### config.mk
export PLATFORM = asap7
export DESIGN_NAME = io_input_conditioner
export DESIGN_NICKNAME = d
export VERILOG_FILES = /design/src/rtl/io_input_conditioner.sv
export SDC_FILE = /design/constraint.sdc
export NUM_CORES = 1
export LEC_CHECK = 0
export CAP_MARGIN = 10
export CELL_PAD_IN_SITES_DETAIL_PLACEMENT = 1
export CELL_PAD_IN_SITES_GLOBAL_PLACEMENT = 2
export CORE_MARGIN = 1
export CORE_UTILIZATION = 47
export CORNER = TC
export CTS_BUF_LIST = BUFx8_ASAP7_75t_R
export CTS_CLUSTER_DIAMETER = 40
export CTS_CLUSTER_SIZE = 20
export DETAILED_ROUTE_END_ITERATION = 6
export DONT_BUFFER_PORTS = 1
export PLACE_DENSITY = 0.9
export SETUP_SLACK_MARGIN = 50.0
export SLEW_MARGIN = 10
export SYNTH_ARGS = -nofsm -noshare
export SYNTH_HDL_FRONTEND = slang
export SYNTH_SLANG_ARGS = --single-unit
### constraint.sdc
# times in ps, capacitances in fF
create_clock -name clk -period 390 [get_ports clk]
set_input_delay 78 -clock clk [delete_from_list [all_inputs] [get_ports clk]]
set_output_delay 78 -clock clk [all_outputs]
set_load 3 [all_outputs]
### src/rtl/io_input_conditioner.sv
// Purpose : synchronize, polarity-correct and debounce raw board inputs into the
//           In_devices vector; selected channels become sticky rising-edge flags
//           that are cleared when the processor reads that channel's I/O address.
// Latency : raw change stable before edge N reaches db at edge N+1+DB_CYCLES;
//           edge_pulse one edge later; sticky flag one edge after edge_pulse.
// Backpressure: none; flags hold events until rd_ack addresses the channel.
//
// Ports:
//   clk        - system clock
//   rst_n      - asynchronous active-low reset
//   raw_in     - asynchronous board pins, one per channel
//   rd_ack     - one-cycle pulse, processor completed an I/O read
//   rd_adr     - channel index of that read (indices >= NUM_CH ignored)
//   In_devices - conditioned level (or sticky flag for latched channels)
//   edge_pulse - one-cycle strobe per debounced 0->1 transition
module io_input_conditioner #(
  parameter int                NUM_CH          = 32,
  parameter int                DB_CYCLES       = 500000,
  parameter int                CNT_W           = 19,
  parameter logic [NUM_CH-1:0] ACTIVE_LOW_MASK = '0,
  parameter logic [NUM_CH-1:0] LATCH_MASK      = '0
) (
  input  logic              clk,
  input  logic              rst_n,
  input  logic [NUM_CH-1:0] raw_in,
  input  logic              rd_ack,
  input  logic [4:0]        rd_adr,
  output logic [NUM_CH-1:0] In_devices,
  output logic [NUM_CH-1:0] edge_pulse
);

  localparam logic [CNT_W-1:0]  CNT_MAX = CNT_W'(DB_CYCLES - 1);
  localparam logic [NUM_CH-1:0] ONE_HOT = NUM_CH'(1);

  logic [NUM_CH-1:0] s1_q, s2_q;
  logic [NUM_CH-1:0] lvl;
  logic [NUM_CH-1:0] db_q, db_d;
  logic [NUM_CH-1:0] db_dly_q;
  logic [NUM_CH-1:0] edge_q, edge_d;
  logic [NUM_CH-1:0] flag_q, flag_d;
  logic [NUM_CH-1:0] clr;
  logic [CNT_W-1:0]  cnt_q [NUM_CH];
  logic [CNT_W-1:0]  cnt_d [NUM_CH];

  // Synchronized pins corrected so that 1 always means "active".
  assign lvl = s2_q ^ ACTIVE_LOW_MASK;

  // A read address beyond the channel count shifts the bit out entirely.
  assign clr = rd_ack ? (ONE_HOT << rd_adr) : '0;

  always_comb begin
    db_d = db_q;
    for (int i = 0; i < NUM_CH; i++) begin
      cnt_d[i] = '0;
      if (lvl[i] == db_q[i]) begin
        // Any return to the accepted level restarts the persistence count.
        cnt_d[i] = '0;
      end else if (cnt_q[i] == CNT_MAX) begin
        db_d[i]  = lvl[i];
        cnt_d[i] = '0;
      end else begin
        cnt_d[i] = cnt_q[i] + CNT_W'(1);
      end
    end
  end

  // Delayed copy of db gives a registered rising-edge strobe.
  assign edge_d = db_q & ~db_dly_q;

  // Set has priority over clear so an edge landing on the read is not lost.
  assign flag_d = (LATCH_MASK & edge_q) | (flag_q & ~clr);

  always_ff @(posedge clk or negedge rst_n) begin
    if (!rst_n) begin
      s1_q     <= ACTIVE_LOW_MASK;
      s2_q     <= ACTIVE_LOW_MASK;
      db_q     <= '0;
      db_dly_q <= '0;
      edge_q   <= '0;
      flag_q   <= '0;
      for (int i = 0; i < NUM_CH; i++) begin
        cnt_q[i] <= '0;
      end
    end else begin
      s1_q     <= raw_in;
      s2_q     <= s1_q;
      db_q     <= db_d;
      db_dly_q <= db_q;
      edge_q   <= edge_d;
      flag_q   <= flag_d;
      for (int i = 0; i < NUM_CH; i++) begin
        cnt_q[i] <= cnt_d[i];
      end
    end
  end

  // Pure register selection; the mask is a constant so no logic path from inputs.
  assign In_devices = (LATCH_MASK & flag_q) | (~LATCH_MASK & db_q);
  assign edge_pulse = edge_q;

endmodule
Word level (Yosys, flattened, before mapping)
Index checks and enable logic that the tools add are counted.
{"block": "word_totals", "register_bits": 768, "latch_bits": 0, "mem_bits_rw": 0, "rom_bits": 0, "elab_cells": 294, "n_memories": 0}
{"block": "classes", "n_addsub": 32, "multipliers": 0, "div": 0, "magnitude_cmp": 0, "eq_ne": 64, "n_shift": 0, "n_mux": 64, "n_bitwise": 34, "n_reduce_logical": 32}
{"operator": "$mux 19", "count": 64}
{"operator": "$add 19x1->19 const B", "count": 32}
{"operator": "$eq 19x19->1 const B", "count": 32}
{"operator": "$reduce_and 2->1", "count": 32}
{"operator": "$and 32x32->32", "count": 1}
{"operator": "$eq 1x1->1", "count": 32}
{"operator": "$not 1->1", "count": 32}
{"operator": "$not 32->32", "count": 1}

Depth between registers and ports, before layout
Gate-level depths: netlist of run 1.
{"block": "logic_depth", "word_depth": 3, "depth_mapped": 7, "ltp_nobuf": 5}

Worst setup path before layout of run 1
Ideal clock, no wire load.
{"block": "synth_timing", "path_kind": "reg-to-reg", "start": "reg cnt_q[532] (netlist bit)", "end": "reg cnt_q[548] (netlist bit)", "arrival_time_ps": 326.1, "t_required_ps": 371.3, "setup_slack_ps": 45.2, "path_stages_with_launch": 7, "synth_period_minus_slack_ps": 344.8, "cell_sequence": "DFFASRHQNx1 > OR5x1 > BUFx3 > OR5x1 > OR5x1 > XOR2x2 > AND2x2"}
{"element": "start: declaration", "line_no": "42", "text": "logic [CNT_W-1:0] cnt_q [NUM_CH];"}
{"element": "start signal: indexed assignment", "line_no": "92", "text": "cnt_q[i] <= cnt_d[i];"}

==> results.json, run 1 <==
{
  "reg2reg_setup_slack_ps": 57,
  "cts_tree": "done",
  "slowest_delay_ps": 76,
  "setup_tns_ps": 0,
  "maxSlewHeadroom_pct": -53.5,
  "place_congestion": 0.535,
  "critPathRequiredTime_ps": 468,
  "die_y_um": 34.9,
  "routed_wl_um": 8210,
  "grt_pass1_wl_um": 13900,
  "drc": 0,
  "track_usage_pct": 8.07,
  "wl_per_cell_um": 1.89,
  "pin_count": 104,
  "synth_area_per_cell_um2": 0.161,
  "worstSkewPairLatency_ps": 95,
  "io_buffers": 0,
  "drv_slew": 230,
  "worstMarginPinSlew_ps": 491,
  "synth.area.top_cells": "DFFASRHQNx1, AND3x1, NAND2x1",
  "hold_viol_final": 0,
  "startpoint_type": "register",
  "synth.largest_area_cell": "DFFASRHQNx1",
  "final_cells": 4345,
  "drive_gt1_share_pct": 18.2,
  "setup_slack_ps": 57.3,
  "clockBufferDepth": 3,
  "final_antenna_net_count": 0,
  "synthFlopType": "DFFASRHQNx1",
  "power.density_nw_per_um2": 4820,
  "cp_slowest_cell": "DFFASRHQNx1",
  "pre_cts_ws_ps": 54.3,
  "cts-buffers-inserted": 44,
  "htree_levels": 2,
  "fmax_mhz": 3010,
  "post-route-period-util_pct": 85.3,
  "cpMostUsedCell": "OR5x1",
  "yosysMostFrequentCell": "DFFASRHQNx1",
  "grt_overflow_total": 0,
  "vdd_drop_max_mv": 5.12,
  "fin_crit_ps": 333,
  "synthCells": 3161,
  "violations": "max-slew violations",
  "yosys_warnings": 1,
  "dp_hpwl_um": 5450,
  "grt_pass1_vias": 29900,
  "utilization_pct": 52.8,
  "drtIter0Drc": 1037,
  "synthesis.area_um2": 510,
  "diodes": 0,
  "hold_slack_ps": 13.5,
  "clock_sinks": 768,
  "hp-class": "in2reg",
  "ys_ff_latch": 768,
  "fp.dieW_um": 34.9,
  "crit_buf_inv": 0,
  "die_area_um2": 1220,
  "ys_async_sr_fraction_pct": 100,
  "ys_seq_area_share_pct": 57.1,
  "cts-root-buf": "BUFx8",
  "crit_path_max_fanout": 6,
  "rsz0062_at_grt": "yes",
  "status": "finished with violations",
  "clk_pin_slew_ps": 25,
  "synth.distinct_cells": 26,
  "endpoint_kind": "register",
  "critPathTopFamily": "simple AND/OR/NAND/NOR gates",
  "grt_max_degree": 194,
  "yosysTopAreaCellShare_pct": 57.1,
  "drv_cap": 0,
  "syn_to_final_growth_pct": 11.3,
  "num_vias": 30600,
  "cp_cell_sequence": "OR5x1 -> OR5x1 -> OR5x1 -> XOR2x2 -> AND2x2",
  "coreArea_um2": 1070,
  "leakagePower_nw": 363,
  "dr.pass1.iters": 4,
  "finalSetupViolations": 0,
  "critPathKind": "reg2reg",
  "skew_ps": 8.14,
  "cp.arrival_ps": 410,
  "post_synth_most_frequent_cells": "DFFASRHQNx1, AND3x1, NAND2x1, INVx1, OR3x1",
  "place_inst": 4193,
  "nNetsFinal": 4080,
  "initial_core_util_pct": 47.5,
  "rows": 121,
  "vias_per_cell": 7.04
}
placed cells by master (no fill, tap or decap):
cell type    netlist  layout
CKINVDCx10         0       1
BUFx2             66      97
AO21x1             1       1
OR4x1            128     127
NOR2x1            44      44
INVx1            273     273
OR5x1             72      70
AND5x1            13      13
OR2x2            150     150
AOI21x1            5       5
TIEHIx1            1     768
BUFx24             0       4
INVx4              0       1
XNOR2x2           45      45
XNOR2x1            1       1
AND2x2           185     185
OR5x2              0       2
AND3x1           436     436
NOR3x1             2       2
NAND3x1            2       2
BUFx8              0      47
OA31x2             1       1
OAI21x1          122     122
AND4x1            66      66
NAND2x1          364     364
OA21x2            35      35
OA211x2           11      11
XOR2x2           121     121
DFFASRHQNx1      768     768
BUFx3              4      34
OR3x1            245     245
OR4x2              0       1
per-stage QoR:
stage / area (µm²) / total power, mW
2_1_floorplan: 544 / 1.60
3_3_place_gp: 551 / 1.65
3_5_place_dp: 551 / 1.65
4_1_cts: 567 / 2.77
5_1_grt: 568 / 2.85
6_report: 568 / 2.74
report_power, final:
group	leakage, nW	switching (mW)	internal (mW)
registers	112	0.0378	1.37
clock network	11.3	0.691	0.411
logic	240	0.153	0.0742
total	363	0.882	1.86
what timing repair did:
item | 4_1_cts | 5_1_grt
setup buffers | 0 | 6
hold endpoints to repair | 139 | 0
setup endpoints to repair | 0 | 8
hold buffers | 98 | 0
worst reg2reg max path: stages, from the launching register on:
cell         delay [ps]
DFFASRHQNx1          76
OR5x1                56
OR5x1                65
OR5x1                60
XOR2x2               39
AND2x2               19
cells by family after synthesis:
logic type      count (synthesis)  synth area share [%]
compound gates                175                  3.92
flops                         768                  57.1
simple gates                 1707                  30.4
other cells                     1               0.00858
buf+inv                       343                  3.35
xor+xnor                      167                  5.25
area by class of cell:
class | count | area [µm²]
Inverter | 273 | 11.9
Clock buffer | 46 | 8.05
Clock inverter | 2 | 0.437
Timing Repair Buffer | 136 | 12.0
Tap cell | 303 | 8.84
Sequential cell | 768 | 291
Fill cell | 7022 | 507
Multi-Input combinational cell | 2049 | 202
Tie cell | 768 | 33.6
routing by layer:
layer	GRT usage, %	wire length, µm	up-vias
M4	1.68	431	124
M2	19.5	3370	18000
M7	0	0	-
M3	17.1	4260	854
M6	0	0	0
M1	-	-	11600
M5	1.20	150	0
flip-flops by register name (all words and copies together) (netlist names):
| signal | count |
|---|---|
| cnt_q | 608 |
| In_devices | 32 |
| db_dly_q | 32 |
| edge_pulse | 32 |
| lvl | 32 |
| s1_q | 32 |
path summary, 6_finish.rpt:
kind,from,to,depth (start not counted)
min in group asynchronous,rst_n,cnt_q[172],2
hold / removal,raw_in[16],s1_q[16],3
setup / recovery,cnt_q[532],cnt_q[548],5
setup reg to reg,cnt_q[532],cnt_q[548],5
hold reg to reg,s1_q[31],lvl[31],1
max in group asynchronous,rst_n,cnt_q[147],3
No activity file was read; power rests on OpenSTA's default activity.
==> run 2: changes to the inputs <==
Settings changed: ABC_AREA from default to 1, CORE_UTILIZATION 47 to 46, CTS_CLUSTER_DIAMETER 40 to 20.
==> run 2 against run 1 <==
Effect of this change:
- the run still ends with max-slew violations unresolved
- critical endpoint is now cnt_q[581]
- first-iteration DRC count is 19% lower
- power rose by 0.46%
- wire length is 23% higher
- register-to-register slack better by 52 ps
- clock power hardly changed
- critical path depth shrank 2
- sequential power is essentially flat
- via count up 21%
- die area up 21%
==> results.json, run 2 <==
{
  "cts_setup_buffers": 0,
  "synth.distinct_cells": 31,
  "largest_reg_flops": 608,
  "setup_tns_ps": 0,
  "cp_cell_sequence": "BUFx2 -> BUFx24 -> BUFx24",
  "rsz0062_at_grt": "no",
  "final_cell_mix": "DFFASRHQNx1, TIEHIx1, INVx1, NOR2x1, NAND2x1",
  "die_area_um2": 1480,
  "finalSetupViolations": 0,
  "critPathKind": "in2async",
  "holdBufCountCts": 104,
  "yosysTopAreaCellShare_pct": 47.5,
  "placed_area_um2": 655,
  "cpMostUsedCell": "BUFx24",
  "grt_pass1_wl_um": 17200,
  "hold_viol_final": 0,
  "m3_usage_pct": 18.1,
  "rr_endpoint": "cnt_q[113]",
  "coreArea_um2": 1320,
  "r2r-start": "cnt_q[95]",
  "violations": "max-slew violations",
  "syn_to_final_growth_pct": 9.55,
  "cts-root-buf": "BUFx8",
  "grt_max_degree": 173,
  "synth.largest_area_cell": "DFFASRHQNx1",
  "maxSlewHeadroom_pct": -31.8,
  "post-route-period-util_pct": 76.9,
  "diodes": 0,
  "fp.dieW_um": 38.5,
  "wl_per_cell_um": 1.83,
  "ys_ff_latch": 768,
  "utilization_pct": 50.9,
  "fmax_mhz": 3340,
  "drive_gt1_share_pct": 13.4,
  "skew_ps": 7.82,
  "vias_per_cell": 6.70,
  "final_antenna_net_count": 0,
  "crit_path_max_fanout": 172,
  "m4_usage_pct": 1.20,
  "reg2reg_setup_slack_ps": 109,
  "startpoint_type": "primary input",
  "fin_area_um2": 672,
  "post_synth_most_frequent_cells": "DFFASRHQNx1, INVx1, NOR2x1, NAND2x1, AND3x1",
  "yosysMostFrequentCell": "DFFASRHQNx1",
  "dr.pass1.iters": 3,
  "cp_slowest_cell": "BUFx24",
  "top_usage_layer": "M2",
  "clock_sinks": 768,
  "slowest_delay_ps": 95,
  "yosys_warnings": 1,
  "worstSkewPairLatency_ps": 96,
  "clk_pin_slew_ps": 23,
  "cp.arrival_ps": 419,
  "cts_tree": "done",
  "rows": 134,
  "critPathRequiredTime_ps": 509,
  "dp_hpwl_um": 7160,
  "crit_buf_inv": 3,
  "drc": 0,
  "track_usage_pct": 8.30,
  "ff2ff_path_depth": 6,
  "routed_wl_um": 10100,
  "drv_slew": 103,
  "critPathLaunch": "rst_n",
  "status": "finished with violations",
  "synthCells": 4300,
  "hp-class": "in2reg",
  "drtIter0Drc": 835,
  "fin_crit_ps": 300,
  "grt_use_m2_pct": 19.8,
  "ys_async_sr_fraction_pct": 100,
  "synth_area_per_cell_um2": 0.143,
  "place_congestion": 0.543,
  "power.density_nw_per_um2": 4090,
  "pin_count": 104,
  "synth.area.top_cells": "DFFASRHQNx1, NOR2x1, NAND2x1",
  "ys_seq_area_share_pct": 47.5,
  "top_register": "cnt_q",
  "io_buffers": 0,
  "critPathTopFamily": "buffers and inverters",
  "grt_pass1_vias": 37200,
  "crit_end": "cnt_q[581]",
  "htree_levels": 2,
  "vdd_drop_max_mv": 2.96,
  "hp-start": "raw_in[20]",
  "drv_cap": 0,
  "initial_core_util_pct": 46.5,
  "synthesis.area_um2": 613,
  "clockBufferDepth": 3,
  "leakagePower_nw": 419,
  "nNetsFinal": 5226,
  "die_y_um": 38.5,
  "cts-buffers-inserted": 44,
  "endpoint_kind": "asynchronous set/reset pin",
  "grt_overflow_total": 0,
  "worstMarginPinSlew_ps": 422,
  "worst-path-stages": 3,
  "synthFlopType": "DFFASRHQNx1",
  "num_vias": 37000
}
[run 2: cell types whose count changed after synthesis, moves of 72 or more]
cell     before  now
NOR2x1       44  601
INVx1       273  642
OR3x1       245   60
AO21x1        1  176
AOI21x1       5  165
NOR3x1        2  158
NAND2x1     364  507
OR2x2       150   23
OR4x1       128   15
NAND3x1       2   95
OR5x1        72    0
[run 2: stage by stage]
stage	cells	total power [mW]	setup WS, ps	hold WS (ps)
detailed placement	5370	1.65	109	47.4
global route	5524	2.87	86.1	0.573
CTS	5522	2.78	90.5	0.136
global placement	5370	1.65	105	47.0
floorplan	5067	1.59	135	46.6
finish	5524	2.75	90.2	12.9
[run 2: layout make-up]
type,instances,area [µm²]
clock buffer,46,8.05
clock inverter,2,0.437
fill,8869,647
inverter,657,29.0
multi-input combinational,2837,290
sequential,768,291
tap,336,9.80
tie,768,33.6
timing repair buffer,110,9.58
[run 2: cell families after synthesis]
| kind of cell | count (synthesis) | synth area share [%] |
|---|---|---|
| flip-flops | 768 | 47.5 |
| AO/OA/AOI/OAI | 549 | 9.47 |
| XOR/XNOR | 85 | 2.22 |
| other | 1 | 0.00713 |
| AND/OR/NAND/NOR | 2203 | 35.6 |
| buffers and inverters | 694 | 5.19 |
[run 2: worst min-delay path: stages]
cell   delay (ps)
BUFx2          15
BUFx2          17
BUFx2          17
[run 2: worst min path at each step]
stage | to | slack (ps) | cells past startpoint
5_1_grt | s1_q[20] | 0.6 | 3
3_3_place_gp | lvl[1] | 47 | 1
2_1_floorplan | lvl[0] | 47 | 1
4_1_cts | s1_q[30] | 0.1 | 3
6_report | s1_q[20] | 13 | 3
3_5_place_dp | lvl[8] | 47 | 1
[run 2: power by group]
| group | internal, mW | total, mW | leakage [nW] | switching, mW |
|---|---|---|---|---|
| Sequential | 1.37 | 1.40 | 112 | 0.0327 |
| Clock | 0.411 | 1.12 | 11.3 | 0.705 |
| Combinational | 0.0595 | 0.236 | 296 | 0.176 |
| Total | 1.84 | 2.75 | 419 | 0.914 |
[run 2: layer usage]
metal / wire [µm] / vias up
M1: - / 14600
M2: 4200 / 21600
M3: 5310 / 755
M4: 429 / 131
M5: 179 / 0
M6: 0 / 0
M7: 0 / -
==> run 3: changes to the inputs <==
Clock period 390 ps to 276 ps, I/O delays scaled along.
==> run 3 against run 2 <==
Effect of this change:
- the flow now finishes without violations
- worst setup slack worse by 70 ps
- count of clock-buffer cells in the layout down 1
- register-to-register slack worse by 82 ps
- sequential power up 41%
- critical path depth down 2
- sequential share of layout area down 5.2 points
- sequential cell count unchanged
- clock power up 40%
- via count up 11%
- die area unchanged
- combinational power up 98%
- design area up 14%
- critical path type is now reg2out
==> results.json, run 3 (synthesis gave the netlist of run 2 again) <==
{
  "wl_m4_um": 598,
  "reg2reg_setup_slack_ps": 27,
  "critPathLaunch": "In_devices[24]",
  "worstMarginPinSlew_ps": 209,
  "critPathKind": "reg2out",
  "wl_m2_um": 4630,
  "startpoint_type": "register",
  "maxSlewHeadroom_pct": 34.6,
  "drtIter0Drc": 808,
  "cp.arrival_ps": 200,
  "clock_sinks": 768,
  "fp.dieW_um": 38.5,
  "drv_cap": 0,
  "vdd_drop_max_mv": 3.49,
  "rows": 134,
  "dr.pass1.iters": 4,
  "nNetsFinal": 6022,
  "routed_wl_um": 11800,
  "drv_slew": 0,
  "syn_to_final_growth_pct": 24.6,
  "fin_crit_ps": 256,
  "rsz0062_at_grt": "yes",
  "crit_end": "In_devices[24]",
  "power.density_nw_per_um2": 5240,
  "grt_max_degree": 235,
  "diodes": 0,
  "top_register": "cnt_q",
  "initial_core_util_pct": 46.5,
  "hp-class": "in2reg",
  "crit_buf_inv": 1,
  "cts_tree": "done",
  "fmax_mhz": 3910,
  "clk_pin_slew_ps": 24,
  "crit_path_max_fanout": 4,
  "place_congestion": 0.541,
  "critPathRequiredTime_ps": 221,
  "setup_tns_ps": 0,
  "skew_ps": 7.25,
  "totalPowerFinal_mw": 4.01,
  "cp_slowest_cell": "DFFASRHQNx1",
  "status": "complete, no violations",
  "hold_viol_final": 0,
  "clockBufferDepth": 3,
  "worstSkewPairLatency_ps": 97,
  "drive_gt1_share_pct": 30.4,
  "leakagePower_nw": 597,
  "fill_cells": 9381,
  "endpoint_kind": "output port",
  "rr_endpoint": "cnt_q[491]",
  "grt_pass1_wl_um": 19200,
  "largest_reg_flops": 608,
  "cts-root-buf": "BUFx8",
  "dr_wl_m3_um": 6360,
  "ff2ff_path_depth": 8,
  "hold_slack_ps": 25.0,
  "finalSetupViolations": 0,
  "worst-path-stages": 1,
  "io_buffers": 0,
  "r2r-start": "cnt_q[475]",
  "pin_count": 104,
  "coreArea_um2": 1320,
  "die_area_um2": 1480,
  "fin_area_um2": 764,
  "grt_overflow_total": 0,
  "drc": 0,
  "dp_hpwl_um": 7450,
  "final_cell_mix": "DFFASRHQNx1, TIEHIx1, BUFx3, NOR2x1, INVx1",
  "grt_pass1_vias": 40400,
  "final_antenna_net_count": 0,
  "track_usage_pct": 9.31,
  "die_y_um": 38.5,
  "cp_cell_sequence": "INVx2",
  "cts-buffers-inserted": 44,
  "placed_area_um2": 673,
  "critPathTopFamily": "flip-flops",
  "num_vias": 41300,
  "htree_levels": 2,
  "post-route-period-util_pct": 92.6,
  "vias_per_cell": 6.53,
  "slowest_delay_ps": 72,
  "wl_per_cell_um": 1.86
}
## run 3: metrics by stage
| stage | utilization [%] | setup slack, ps | instances |
|---|---|---|---|
| floorplan | - | 21.2 | 5067 |
| global placement | 51.0 | 14.6 | 5509 |
| detailed placement | 51.0 | 12.3 | 5509 |
| CTS | 56.2 | 7.70 | 6152 |
| global route | 57.9 | 3.82 | 6320 |
| finish | 57.9 | 20.4 | 6320 |
## run 3: worst min path at each step
stage | start | end | cells after the start | slack (ps)
after global placement | rst_n | cnt_q[148] | 0 | 36
after global routing | raw_in[4] | s1_q[4] | 5 | 12
after detailed placement | rst_n | In_devices[24] | 0 | 36
final | raw_in[3] | s1_q[3] | 5 | 25
after floorplan | rst_n | In_devices[0] | 0 | 34
after CTS | raw_in[4] | s1_q[4] | 5 | 11
## run 3: layer usage
metal,global-route usage [%],share of wire (%),vias up
M4,1.42,5.1,137
M3,20.6,54,1179
M5,1.22,1.6,0
M1,-,-,16100
M2,22.0,39,23800
M7,0,0,-
M6,0,0,0
## run 3: area by class of cell
class | instances | area (µm²) | area share, %
tap | 336 | 9.80 | 1.28
inverter | 657 | 31.4 | 4.11
multi-input combinational | 2839 | 304 | 39.8
sequential | 768 | 291 | 38.1
clock buffer | 45 | 7.87 | 1.03
clock inverter | 3 | 0.496 | 0.0649
tie | 768 | 33.6 | 4.40
timing repair buffer | 904 | 85.9 | 11.2
## run 3: power by group
| group | internal, mW | switching, mW | leakage (nW) | total, mW |
|---|---|---|---|---|
| Sequential | 1.93 | 0.0374 | 112 | 1.97 |
| Combinational | 0.176 | 0.291 | 474 | 0.468 |
| Clock | 0.570 | 1.00 | 11.2 | 1.57 |
| Total | 2.68 | 1.33 | 597 | 4.01 |
## run 3: what timing repair did
item | CTS | global route
cloned | 2 | 7
pin swaps | 267 | 250
setup buffers | 429 | 158
setup endpoints to repair | 458 | 788
hold buffers | 164 | 0
hold endpoints to repair | 414 | 0
